**src/rtl/xor_serial_scheduler.sv**
```systemverilog
// xor_serial_scheduler: shares one external 1-bit XOR gate between two
// requesters. Round-robin grant, bit-serial LSB-first evaluation of a W-bit
// operand pair, result returned on a response handshake tagged with the id.
module xor_serial_scheduler #(
  parameter int unsigned W = 16
) (
  input  logic         clk,
  input  logic         rst_n,
  input  logic         req0Valid,
  output logic         req0Ready,
  input  logic [W-1:0] req0A,
  input  logic [W-1:0] req0B,
  input  logic         req1Valid,
  output logic         req1Ready,
  input  logic [W-1:0] req1A,
  input  logic [W-1:0] req1B,
  output logic         respValid,
  input  logic         respReady,
  output logic         respId,
  output logic [W-1:0] respOut,
  output logic         xorInA,
  output logic         xorInB,
  input  logic         xorOut
);

  localparam int unsigned CW = (W > 1) ? $clog2(W) : 1;
  localparam logic [CW-1:0] LAST_BIT = CW'(W - 1);

  typedef enum logic [1:0] {
    ST_IDLE  = 2'd0,
    ST_SHIFT = 2'd1,
    ST_DONE  = 2'd2
  } state_e;

  state_e        state_q, state_d;
  logic [CW-1:0] bit_cnt_q, bit_cnt_d;
  logic [W-1:0]  op_a_q, op_a_d;
  logic [W-1:0]  op_b_q, op_b_d;
  logic [W-1:0]  result_q, result_d;
  logic          resp_id_q, resp_id_d;
  logic          last_grant_q, last_grant_d;

  logic          grant_vld_c;
  logic          grant_id_c;
  logic          ready0_c;
  logic          ready1_c;
  logic          xor_a_c;
  logic          xor_b_c;

  // State and datapath registers; last_grant resets to 1 so requester 0 wins first
  always_ff @(posedge clk or negedge rst_n) begin
    if (!rst_n) begin
      state_q      <= ST_IDLE;
      bit_cnt_q    <= '0;
      op_a_q       <= '0;
      op_b_q       <= '0;
      result_q     <= '0;
      resp_id_q    <= 1'b0;
      last_grant_q <= 1'b1;
    end else begin
      state_q      <= state_d;
      bit_cnt_q    <= bit_cnt_d;
      op_a_q       <= op_a_d;
      op_b_q       <= op_b_d;
      result_q     <= result_d;
      resp_id_q    <= resp_id_d;
      last_grant_q <= last_grant_d;
    end
  end

  // Next-state, round-robin grant and gate drive
  always_comb begin
    state_d      = state_q;
    bit_cnt_d    = bit_cnt_q;
    op_a_d       = op_a_q;
    op_b_d       = op_b_q;
    result_d     = result_q;
    resp_id_d    = resp_id_q;
    last_grant_d = last_grant_q;
    grant_vld_c  = 1'b0;
    grant_id_c   = 1'b0;
    ready0_c     = 1'b0;
    ready1_c     = 1'b0;
    xor_a_c      = 1'b0;
    xor_b_c      = 1'b0;

    unique case (state_q)
      ST_IDLE: begin
        if (req0Valid && req1Valid) begin
          grant_vld_c = 1'b1;
          grant_id_c  = ~last_grant_q;
        end else if (req0Valid) begin
          grant_vld_c = 1'b1;
          grant_id_c  = 1'b0;
        end else if (req1Valid) begin
          grant_vld_c = 1'b1;
          grant_id_c  = 1'b1;
        end
        ready0_c = grant_vld_c & ~grant_id_c;
        ready1_c = grant_vld_c & grant_id_c;
        // Ready is only offered to a valid requester, so a grant is a handshake
        if (grant_vld_c) begin
          op_a_d       = grant_id_c ? req1A : req0A;
          op_b_d       = grant_id_c ? req1B : req0B;
          resp_id_d    = grant_id_c;
          last_grant_d = grant_id_c;
          bit_cnt_d    = '0;
          result_d     = '0;
          state_d      = ST_SHIFT;
        end
      end
      ST_SHIFT: begin
        xor_a_c             = op_a_q[bit_cnt_q];
        xor_b_c             = op_b_q[bit_cnt_q];
        result_d[bit_cnt_q] = xorOut;
        if (bit_cnt_q == LAST_BIT) begin
          state_d = ST_DONE;
        end else begin
          bit_cnt_d = bit_cnt_q + CW'(1);
        end
      end
      ST_DONE: begin
        if (respReady) begin
          state_d = ST_IDLE;
        end
      end
      default: begin
        state_d = ST_IDLE;
      end
    endcase
  end

  // Ready strobes are masked by reset so nothing is offered while held in reset
  assign req0Ready = ready0_c & rst_n;
  assign req1Ready = ready1_c & rst_n;
  assign xorInA    = xor_a_c;
  assign xorInB    = xor_b_c;
  assign respValid = (state_q == ST_DONE);
  assign respOut   = result_q;
  assign respId    = resp_id_q;

endmodule

```
**config.mk**
```make
export PLATFORM = ihp-sg13g2
export DESIGN_NAME = xor_serial_scheduler
export DESIGN_NICKNAME = d
export VERILOG_FILES = /design/src/rtl/xor_serial_scheduler.sv
export SDC_FILE = /design/constraint.sdc
export NUM_CORES = 1
export LEC_CHECK = 0
export BUFFER_PORTS_ARGS = -buffer_cell sg13g2_buf_4
export CORE_ASPECT_RATIO = 1.25
export CORE_MARGIN = 25
export CORE_UTILIZATION = 53
export CTS_CLUSTER_DIAMETER = 50
export CTS_CLUSTER_SIZE = 5
export DETAILED_ROUTE_END_ITERATION = 8
export PLACE_DENSITY = 0.9
export SKIP_CTS_REPAIR_TIMING = 1
export SYNTH_ARGS = -nofsm -noshare
export SYNTH_HDL_FRONTEND = slang
export SYNTH_SLANG_ARGS = --single-unit
```
**constraint.sdc**
```tcl
create_clock -name clk -period 1 [get_ports clk]
set_input_delay 0.15 -clock clk [delete_from_list [all_inputs] [get_ports clk]]
set_output_delay 0.15 -clock clk [all_outputs]
set_load 0.01 [all_outputs]
```
==> run summary, run 1 <==
- number of synthesized register bits: 56
- number of ports placed on the die boundary: 92
- antenna violations before repair: 0
- mean instance size in the synthesized netlist: 16.9 sq um
- max-fanout violation count: 0
- top cells by count, synth: nand2_1 (77), nand3_1 (67), dfrbpq_1 (56)
- quantity of I/O buffers inserted on ports: 91
- detailed-routing wirelength on Metal2: 7640 um
- Power Total: 0.00936 W
- total power density per cell area: 1230 mW/mm^2
- number of nets with antenna violations after detailed routing: 0
- area of the multi-input gates: 0.00250 sq mm
- area fraction in compound gates after synthesis: 2.59%
- die outline height: 163 um
- launching element type of the critical path: flip-flop
- Fmax: 797 MHz
- pin count of the biggest net entering global routing: 9
- final slew viol count: 0
- share of final-layout standard cells stronger than drive strength 1: 36.2%
- Well Taps: 0
- WL/cell: 28.7 um
- data required time at the worst endpoint: 850 ps
- unrepaired setup endpoints after global routing: true
- final RePlAce weighted congestion: 0.537
- count of endpoints failing hold in the final timing report: 0
- number of clock sinks: 56
- Synth area leaders: dfrbpq_1 (51%), nand3_1 (11%), nand2_1 (10%), mux2_1 (7.1%), mux4_1 (4.2%)
- overall die width: 140 um
- share of the synthesized netlist area taken by xor and xnor gates: 0%
- number of buffers inserted during clock tree synthesis: 9
- routed wire length: 13500 um
- die outline area: 0.0228 sq mm
- yosys warns: 1
- worst clock skew: 4.25 ps
- Mapped Nets: 389
- Critical Path Sink Type: output port
- Crit path arrival time: 1100 ps
- mux share of post-synthesis cell area: 11.3%
- core utilization of the finished layout: 77.4%
- dominant combinational cell family by area after synthesis: simple AND/OR/NAND/NOR gates
- class of the tightest hold or removal check: primary input to flip-flop
- min setup slack post-route: -254 ps
- share of the synthesized area in the top cell type: 50.8%
- post-route minimum period: 1250 ps
- path type of the worst setup path: flip-flop to output port
- CTS root buf: buf_4
- Seq/Total Area, Yosys: 50.8%
- Setup Viol. Count Final: 16
- HPWL after detailed placement: 10500 um
- Fill cells: 386
- sum of Metal4 wire segment lengths after detailed routing: 733 um
- wire length of the first global-routing pass: 19000 um
- Maximum Capacitance Violations: 0
- standard cell core area: 0.00984 sq mm
- TritonCTS clock tree: built
- total standard cell area after synthesis: 0.00540 sq mm
- GR Util All Layers: 7.57%
- number of library cell types mapped by synthesis: 24
- clock slew at reported path FFs: 50 ps
- area leader, netlist: dfrbpq_1
- highest fanout seen on the critical path: 6
- number of buffers between clock root and the deepest sink: 2
- post-synthesis share of cell area spent on and, or, nand and nor gates: 30.2%
- remaining max-slew budget at the tightest pin: 91.4%
- post-route cell area: 0.00762 sq mm
- Cells after Synth: 319
- nets@finish: 542
- violation count after the first detailed-routing iteration: 235
- via count of the first global-routing pass: 2761
- violated checks: setup timing
- length of routed Metal3 wiring: 5120 um
- transition time at the pin with the least slew margin: 215 ps
- dominant register cell in the synthesized netlist: dfrbpq_1
- H-tree levels: 3
- number of rows in the core area: 29
- run status: complete, but fails checks
- Placement Cell Area: 0.00709 sq mm
- antenna fix cells: 0
- Hold Crit Depth: 3
- initial cell density of the core: 54.9%
- peak supply drop: 0.00853 V
- routed via count divided by cell count: 6.10
- static power due to leakage: 213 nW
- top-count cell post-synth: nand2_1
- worst reg-to-reg path cell count: 6
- count of unresolved DRC violations after routing: 0
- Skew-Pair Late Insertion Delay: 240 ps
- gr ovfl total: 0
- Area growth syn-to-layout: 41.1%
- final period utilization: 125%
- detailed-route via count: 2868
- DR pass1 iterations: 4
- Sequential cell area: 0.00275 sq mm
worst paths after layout:
path                              start     endpoint  slack (ps)
max                        bit_cnt_q[0]       xorInB        -250
min                           req1B[12]   op_b_q[12]         100
max in group asynchronous         rst_n   op_b_q[14]         510
max reg2reg                  state_q[0]  respOut[15]         -60
min in group asynchronous         rst_n       respId         120
min reg2reg                  respOut[6]   respOut[6]         310
worst max-delay path, cell delays in order (launching register included):
cell and delay [ps]:
dfrbpq_2 200, buf_8 90, mux4_1 210, and2_1 110, a21oi_2 40, o21ai_1 100, buf_4 120
flip-flops by register name, summed over array words and instances, names as in the netlist:
name          flops
bit_cnt_q         4
last_grant_q      1
op_a_q           16
op_b_q           16
respId            1
respOut          16
state_q           2
where the power goes:
group          internal [W]  total, W  switching, W
clock              0.000332  0.000773      0.000441
sequential          0.00440   0.00479      0.000397
combinational       0.00213   0.00379       0.00167
metrics by stage:
stage                     std cells  hold slack (ps)  TNS, ps  worst slack, ps
final                           470             95.1    -1070             -254
after global routing            470             72.1    -2270             -332
after CTS                       453             88.4    -3190             -317
after detailed placement        444              296    -1020            -48.9
after global placement          444              287    -5.51            -5.51
after floorplan                 319              247        0             60.2
layer usage:
| metal | vias to the layer above | track usage, % | share of wire [%] |
|---|---|---|---|
| Metal5 | - | 0 | 0 |
| Metal3 | 119 | 10.5 | 38 |
| Metal2 | 1300 | 21.0 | 57 |
| Metal1 | 1449 | - | - |
| Metal4 | 0 | 0.0612 | 5.4 |
cell families after synthesis:
logic type	after synthesis
compound gates	14
buf+inv	29
simple gates	193
mux	27
flops	56
final cells by class:
cell class | count | area share [%]
sequential | 56 | 36.1
multi-input combinational | 234 | 32.9
clock buffer | 9 | 1.71
timing repair buffer | 166 | 28.9
inverter | 5 | 0.381
cells in the final DEF (no fill, tap or decap):
cell,Yosys,routed
nand2_2,0,6
o21ai_1,7,7
nor2_2,0,3
inv_1,5,4
dfrbpq_1,56,52
inv_2,0,1
a21oi_2,0,1
nand3_1,67,67
mux2_1,21,21
nor3_1,8,2
nor2b_2,2,2
a21o_1,3,3
buf_16,0,1
nand3b_1,1,1
nor3_2,0,6
a21oi_1,3,2
nand2_1,77,71
buf_8,3,14
and2_1,20,18
nor4_2,0,2
dfrbpq_2,0,4
nand2b_1,5,2
buf_1,8,35
buf_2,13,20
nand2b_2,0,3
and3_1,1,1
buf_4,0,105
or2_1,2,2
nor2b_1,1,1
a22oi_1,1,1
nand4_1,4,4
and2_2,0,2
mux4_1,6,6
Power figures use the tool's default switching activity.
==> inputs of run 2 (changes only) <==
--- a/config.mk
+++ b/config.mk
@@ -14,6 +14,7 @@
 export DETAILED_ROUTE_END_ITERATION = 8
 export PLACE_DENSITY = 0.9
 export SKIP_CTS_REPAIR_TIMING = 1
+export SKIP_LAST_GASP = 1
 export SYNTH_ARGS = -nofsm -noshare
 export SYNTH_HDL_FRONTEND = slang
 export SYNTH_SLANG_ARGS = --single-unit
==> run 2 against run 1 <==
Effect of this change: the run still ends with setup timing unresolved; clock skew is 1.7 ps higher; largest cell class unchanged; utilization shrank 0.092 points; routed wire length shrank 0.49%; setup slack worse by 25 ps; critical endpoint is now xorInA; critical path depth is the same.
==> run summary, run 2 (synthesized netlist as in run 1, its figures left out) <==
- clock slew at reported path FFs: 50 ps
- path type of the worst setup path: flip-flop to output port
- DR pass1 iterations: 4
- total power density per cell area: 1230 mW/mm^2
- run status: complete, but fails checks
- violation count after the first detailed-routing iteration: 222
- Maximum Capacitance Violations: 0
- Worst Hold Endpoint: op_b_q[12]
- quantity of I/O buffers inserted on ports: 91
- antenna fix cells: 0
- violated checks: setup timing
- nets@finish: 542
- share of final-layout standard cells stronger than drive strength 1: 35.5%
- overall die width: 140 um
- routed via count divided by cell count: 6.03
- standard cell core area: 0.00984 sq mm
- max-fanout violation count: 0
- R2R Path End: respOut[10]
- Well Taps: 0
- Crit Reg-Reg Startpoint: bit_cnt_q[3]
- Critical Path Sink Type: output port
- Area growth syn-to-layout: 41.0%
- number of nets with antenna violations after detailed routing: 0
- routed wire length: 13400 um
- count of unresolved DRC violations after routing: 0
- most common cell after layout, fill and taps aside: buf_4
- unrepaired setup endpoints after global routing: true
- number of rows in the core area: 29
- Hold Crit Start: req1B[12]
- H-tree levels: 3
- CTS root buf: buf_4
- number of ports placed on the die boundary: 92
- commonest cells after routing, fill and taps aside: buf_4 (105), nand2_1 (71), nand3_1 (67), dfrbpq_1 (52), buf_1 (37)
- launching element type of the critical path: flip-flop
- remaining max-slew budget at the tightest pin: 91.3%
- core utilization of the finished layout: 77.3%
- number of buffers between clock root and the deepest sink: 2
- final slew viol count: 0
- Setup Viol. Count Final: 13
- via count of the first global-routing pass: 2761
- die outline area: 0.0228 sq mm
- Hold Crit Depth: 3
- HPWL after detailed placement: 10500 um
- gr ovfl total: 0
- antenna violations before repair: 0
- count of endpoints failing hold in the final timing report: 0
- number of clock sinks: 56
- setup slack of the worst register-to-register path: -60 ps
- class of the tightest hold or removal check: primary input to flip-flop
- static power due to leakage: 214 nW
- Fill cells: 381
- die outline height: 163 um
- data required time at the worst endpoint: 850 ps
- pin count of the biggest net entering global routing: 9
- min setup slack post-route: -279 ps
- number of buffers inserted during clock tree synthesis: 9
- Fmax: 782 MHz
- Skew-Pair Late Insertion Delay: 230 ps
- Setup TNS: -1120 ps
- WL/cell: 28.6 um
- GR Util All Layers: 7.57%
- initial cell density of the core: 54.9%
- detailed-route via count: 2835
- final period utilization: 128%
- worst reg-to-reg path cell count: 4
- highest fanout seen on the critical path: 7
- final RePlAce weighted congestion: 0.537
- post-route minimum period: 1280 ps
- Crit path arrival time: 1130 ps
- transition time at the pin with the least slew margin: 219 ps
- TritonCTS clock tree: built
- wire length of the first global-routing pass: 19000 um
- worst clock skew: 5.92 ps
- peak supply drop: 0.0101 V
## run 2: cell types whose count changed in the layout (fill, tap and decap cells not counted)
cell / change
buf_1: +2
buf_2: -2
a21oi_1: +1
a21oi_2: -1
## run 2: stage by stage
stage	worst slack [ps]	cell area (sq um)	hold WS, ps	instances	power [W]
2_1_floorplan	60.2	5400	247	319	0.00671
3_3_place_gp	-5.51	7090	287	444	0.00792
3_5_place_dp	-48.9	7090	296	444	0.00810
4_1_cts	-317	7220	88.4	453	0.00886
5_1_grt	-357	7610	73.3	470	0.00984
6_report	-279	7610	99.5	470	0.00934
## run 2: layout make-up
| class | instances | area (sq um) | share of cell area [%] |
|---|---|---|---|
| multi-input cells | 234 | 2500 | 32.8 |
| repair buffers | 166 | 2200 | 28.9 |
| clock buffers | 9 | 131 | 1.72 |
| flip-flops and latches | 56 | 2750 | 36.1 |
| inverters | 5 | 29.0 | 0.381 |
## run 2: worst max path at each step
stage                 startpoint     endpoint  slack, ps
floorplan           bit_cnt_q[0]       xorInB         60
global placement    bit_cnt_q[0]  respOut[11]         -6
detailed placement  bit_cnt_q[3]       xorInB        -50
CTS                 bit_cnt_q[3]       xorInB       -320
global route        bit_cnt_q[0]       xorInA       -360
finish              bit_cnt_q[0]       xorInA       -280
## run 2: worst max-delay path: stages (launching register included)
cell      delay, ps
dfrbpq_2        210
buf_8            90
mux4_1          210
and2_1          100
a21oi_1          40
o21ai_1         130
buf_4           130
## run 2: per-layer routing
layer   vias up  wire length [um]  track usage (%)
Metal1     1444                 -                -
Metal4        0               966           0.0612
Metal2     1258              7470             21.0
Metal5        -                 0                0
Metal3      133              4990             10.5
## run 2: report_power, final
group	switching (W)	total [W]	internal [W]
logic	0.00167	0.00378	0.00212
clock network	0.000434	0.000766	0.000332
registers	0.000392	0.00479	0.00440
==> inputs of run 3 (changes only) <==
--- a/config.mk
+++ b/config.mk
@@ -12,8 +12,9 @@
 export CTS_CLUSTER_DIAMETER = 50
 export CTS_CLUSTER_SIZE = 5
 export DETAILED_ROUTE_END_ITERATION = 8
+export GPL_ROUTABILITY_DRIVEN = 0
 export PLACE_DENSITY = 0.9
-export SKIP_CTS_REPAIR_TIMING = 1
+export SETUP_SLACK_MARGIN = 0.1
 export SKIP_LAST_GASP = 1
 export SYNTH_ARGS = -nofsm -noshare
 export SYNTH_HDL_FRONTEND = slang
==> run 3 against run 2 <==
Effect of this change: the flow still finishes with violations (setup timing); sequential cell count unchanged; non-clock buffer count increased by 6; sequential share of layout area decreased by 2.1 points; setup slack got worse by 24 ps; cell area increased by 6.2%; die area unchanged; clock power increased by 3.3%; combinational power increased by 15%; highest routed layer is now Metal5; register-to-register slack got worse by 80 ps; clock skew increased by 1.5 ps; critical path depth unchanged; via count increased by 6.1%; largest power group unchanged.
==> run summary, run 3 (synthesized netlist as in run 1, its figures left out) <==
- number of clock sinks: 56
- HPWL after detailed placement: 10300 um
- static power due to leakage: 204 nW
- number of buffers inserted during clock tree synthesis: 9
- unrepaired setup endpoints after global routing: true
- count of endpoints failing hold in the final timing report: 0
- number of nets with antenna violations after detailed routing: 0
- die outline height: 163 um
- Critical Path Sink Type: output port
- nets@finish: 548
- number of ports placed on the die boundary: 92
- violation count after the first detailed-routing iteration: 268
- violated checks: setup timing
- number of rows in the core area: 29
- run status: complete, but fails checks
- total power density per cell area: 1240 mW/mm^2
- antenna fix cells: 0
- detailed-routing wirelength on Metal2: 8810 um
- CP max-delay cell: dfrbpq_2
- die outline area: 0.0228 sq mm
- Power Total: 0.00999 W
- H-tree levels: 3
- CTS root buf: buf_4
- Fmax: 768 MHz
- count of unresolved DRC violations after routing: 0
- via count of the first global-routing pass: 2914
- share of final-layout standard cells stronger than drive strength 1: 42.2%
- Maximum Capacitance Violations: 0
- gr ovfl total: 0
- number of buffers inserted for hold repair after clock tree synthesis: 0
- data required time at the worst endpoint: 850 ps
- clock slew at reported path FFs: 50 ps
- tightest hold margin: 90.7 ps
- class of the tightest hold or removal check: primary input to flip-flop
- Well Taps: 0
- cell-by-cell listing of the critical path: buf_2 > mux2_1 > mux4_1 > nand2_1 > o21ai_1 > buf_4
- final period utilization: 130%
- min setup slack post-route: -303 ps
- commonest cells after routing, fill and taps aside: buf_4 (102), nand3_1 (67), dfrbpq_1 (53), nand2_1 (41), nand2_2 (36)
- transition time at the pin with the least slew margin: 238 ps
- wire length of the first global-routing pass: 21200 um
- launching element type of the critical path: flip-flop
- quantity of I/O buffers inserted on ports: 91
- Buffers & Inverters on Critical Path: 2
- max-fanout violation count: 0
- core utilization of the finished layout: 82.1%
- Crit path arrival time: 1150 ps
- slowest stage delay, CP: 210 ps
- antenna violations before repair: 0
- length of routed Metal3 wiring: 5270 um
- Skew-Pair Late Insertion Delay: 240 ps
- number of buffers between clock root and the deepest sink: 2
- peak supply drop: 0.0200 V
- Area growth syn-to-layout: 49.7%
- DR pass1 iterations: 4
- Setup Viol. Count Final: 58
- remaining max-slew budget at the tightest pin: 90.5%
- initial cell density of the core: 54.9%
- pin count of the biggest net entering global routing: 9
- WL/cell: 32.1 um
- path type of the worst setup path: flip-flop to output port
- Fill cells: 317
- sum of Metal4 wire segment lengths after detailed routing: 1170 um
- worst clock skew: 7.38 ps
- kind of cell adding the most delay to the critical path: multiplexers
- most common cell after layout, fill and taps aside: buf_4
- GR Util All Layers: 8.61%
- highest fanout seen on the critical path: 4
- detailed-route via count: 3007
- routed wire length: 15300 um
- standard cell core area: 0.00984 sq mm
- routed via count divided by cell count: 6.32
- TritonCTS clock tree: built
- post-route minimum period: 1300 ps
- final slew viol count: 0
- overall die width: 140 um
==> run 3: cell count changes in the layout (fill, tap and decap cells not counted), moves of 3 or more <==
cell and delta:
buf_1 -4, buf_16 +7, buf_4 -3, buf_8 +7
nand2_1 -30, nand2_2 +30
==> run 3: metrics by stage <==
| stage | cell area [sq um] | worst slack, ps | setup TNS (ps) | std cells |
|---|---|---|---|---|
| floorplan | 5440 | 74.4 | 0 | 319 |
| global placement | 6970 | -13.8 | -19.5 | 437 |
| detailed placement | 6970 | -63.3 | -142 | 437 |
| CTS | 7700 | -281 | -3150 | 466 |
| global route | 8080 | -402 | -8750 | 476 |
| finish | 8080 | -303 | -5830 | 476 |
==> run 3: final timing paths <==
path                              startpoint          to  slack [ps]  cells after the start
min in group asynchronous              rst_n  op_a_q[13]         120                      1
worst min-delay path               req1B[15]  op_b_q[15]          90                      3
max in group asynchronous              rst_n   op_a_q[8]         570                      2
worst min register to register    respOut[7]  respOut[7]         310                      2
worst max register to register    state_q[0]  op_b_q[11]        -140                     10
worst max-delay path            bit_cnt_q[0]      xorInB        -300                      6
==> run 3: worst min-delay path, stage by stage <==
cell     delay [ps]
buf_4            60
nand2_1          30
nand3_1          60
==> run 3: layout make-up <==
type	instances	area (sq um)	area share, %
repair buffers	172	2600	32.2
clock buffers	9	131	1.62
flip-flops and latches	56	2750	34.0
multi-input cells	234	2570	31.8
inverters	5	27.2	0.337
==> run 3: where the power goes <==
group	total, W	internal (W)	switching [W]
Clock	0.000791	0.000332	0.000459
Sequential	0.00485	0.00439	0.000453
Combinational	0.00435	0.00250	0.00185
Total	0.00999	0.00723	0.00276
==> run 3: what timing repair did <==
item | in CTS | in global routing
setup endpoints to repair | 57 | 61
gates cloned | 0 | 0
pin swaps | 10 | 10
gates resized for setup | 69 | 49
setup buffers | 20 | 10
==> run 3: layer usage <==
layer / GRT usage, % / part of all wire [%]
Metal2: 25.1 / 58
Metal4: 0.388 / 7.6
Metal5: 0 / 0.059
Metal3: 10.8 / 35
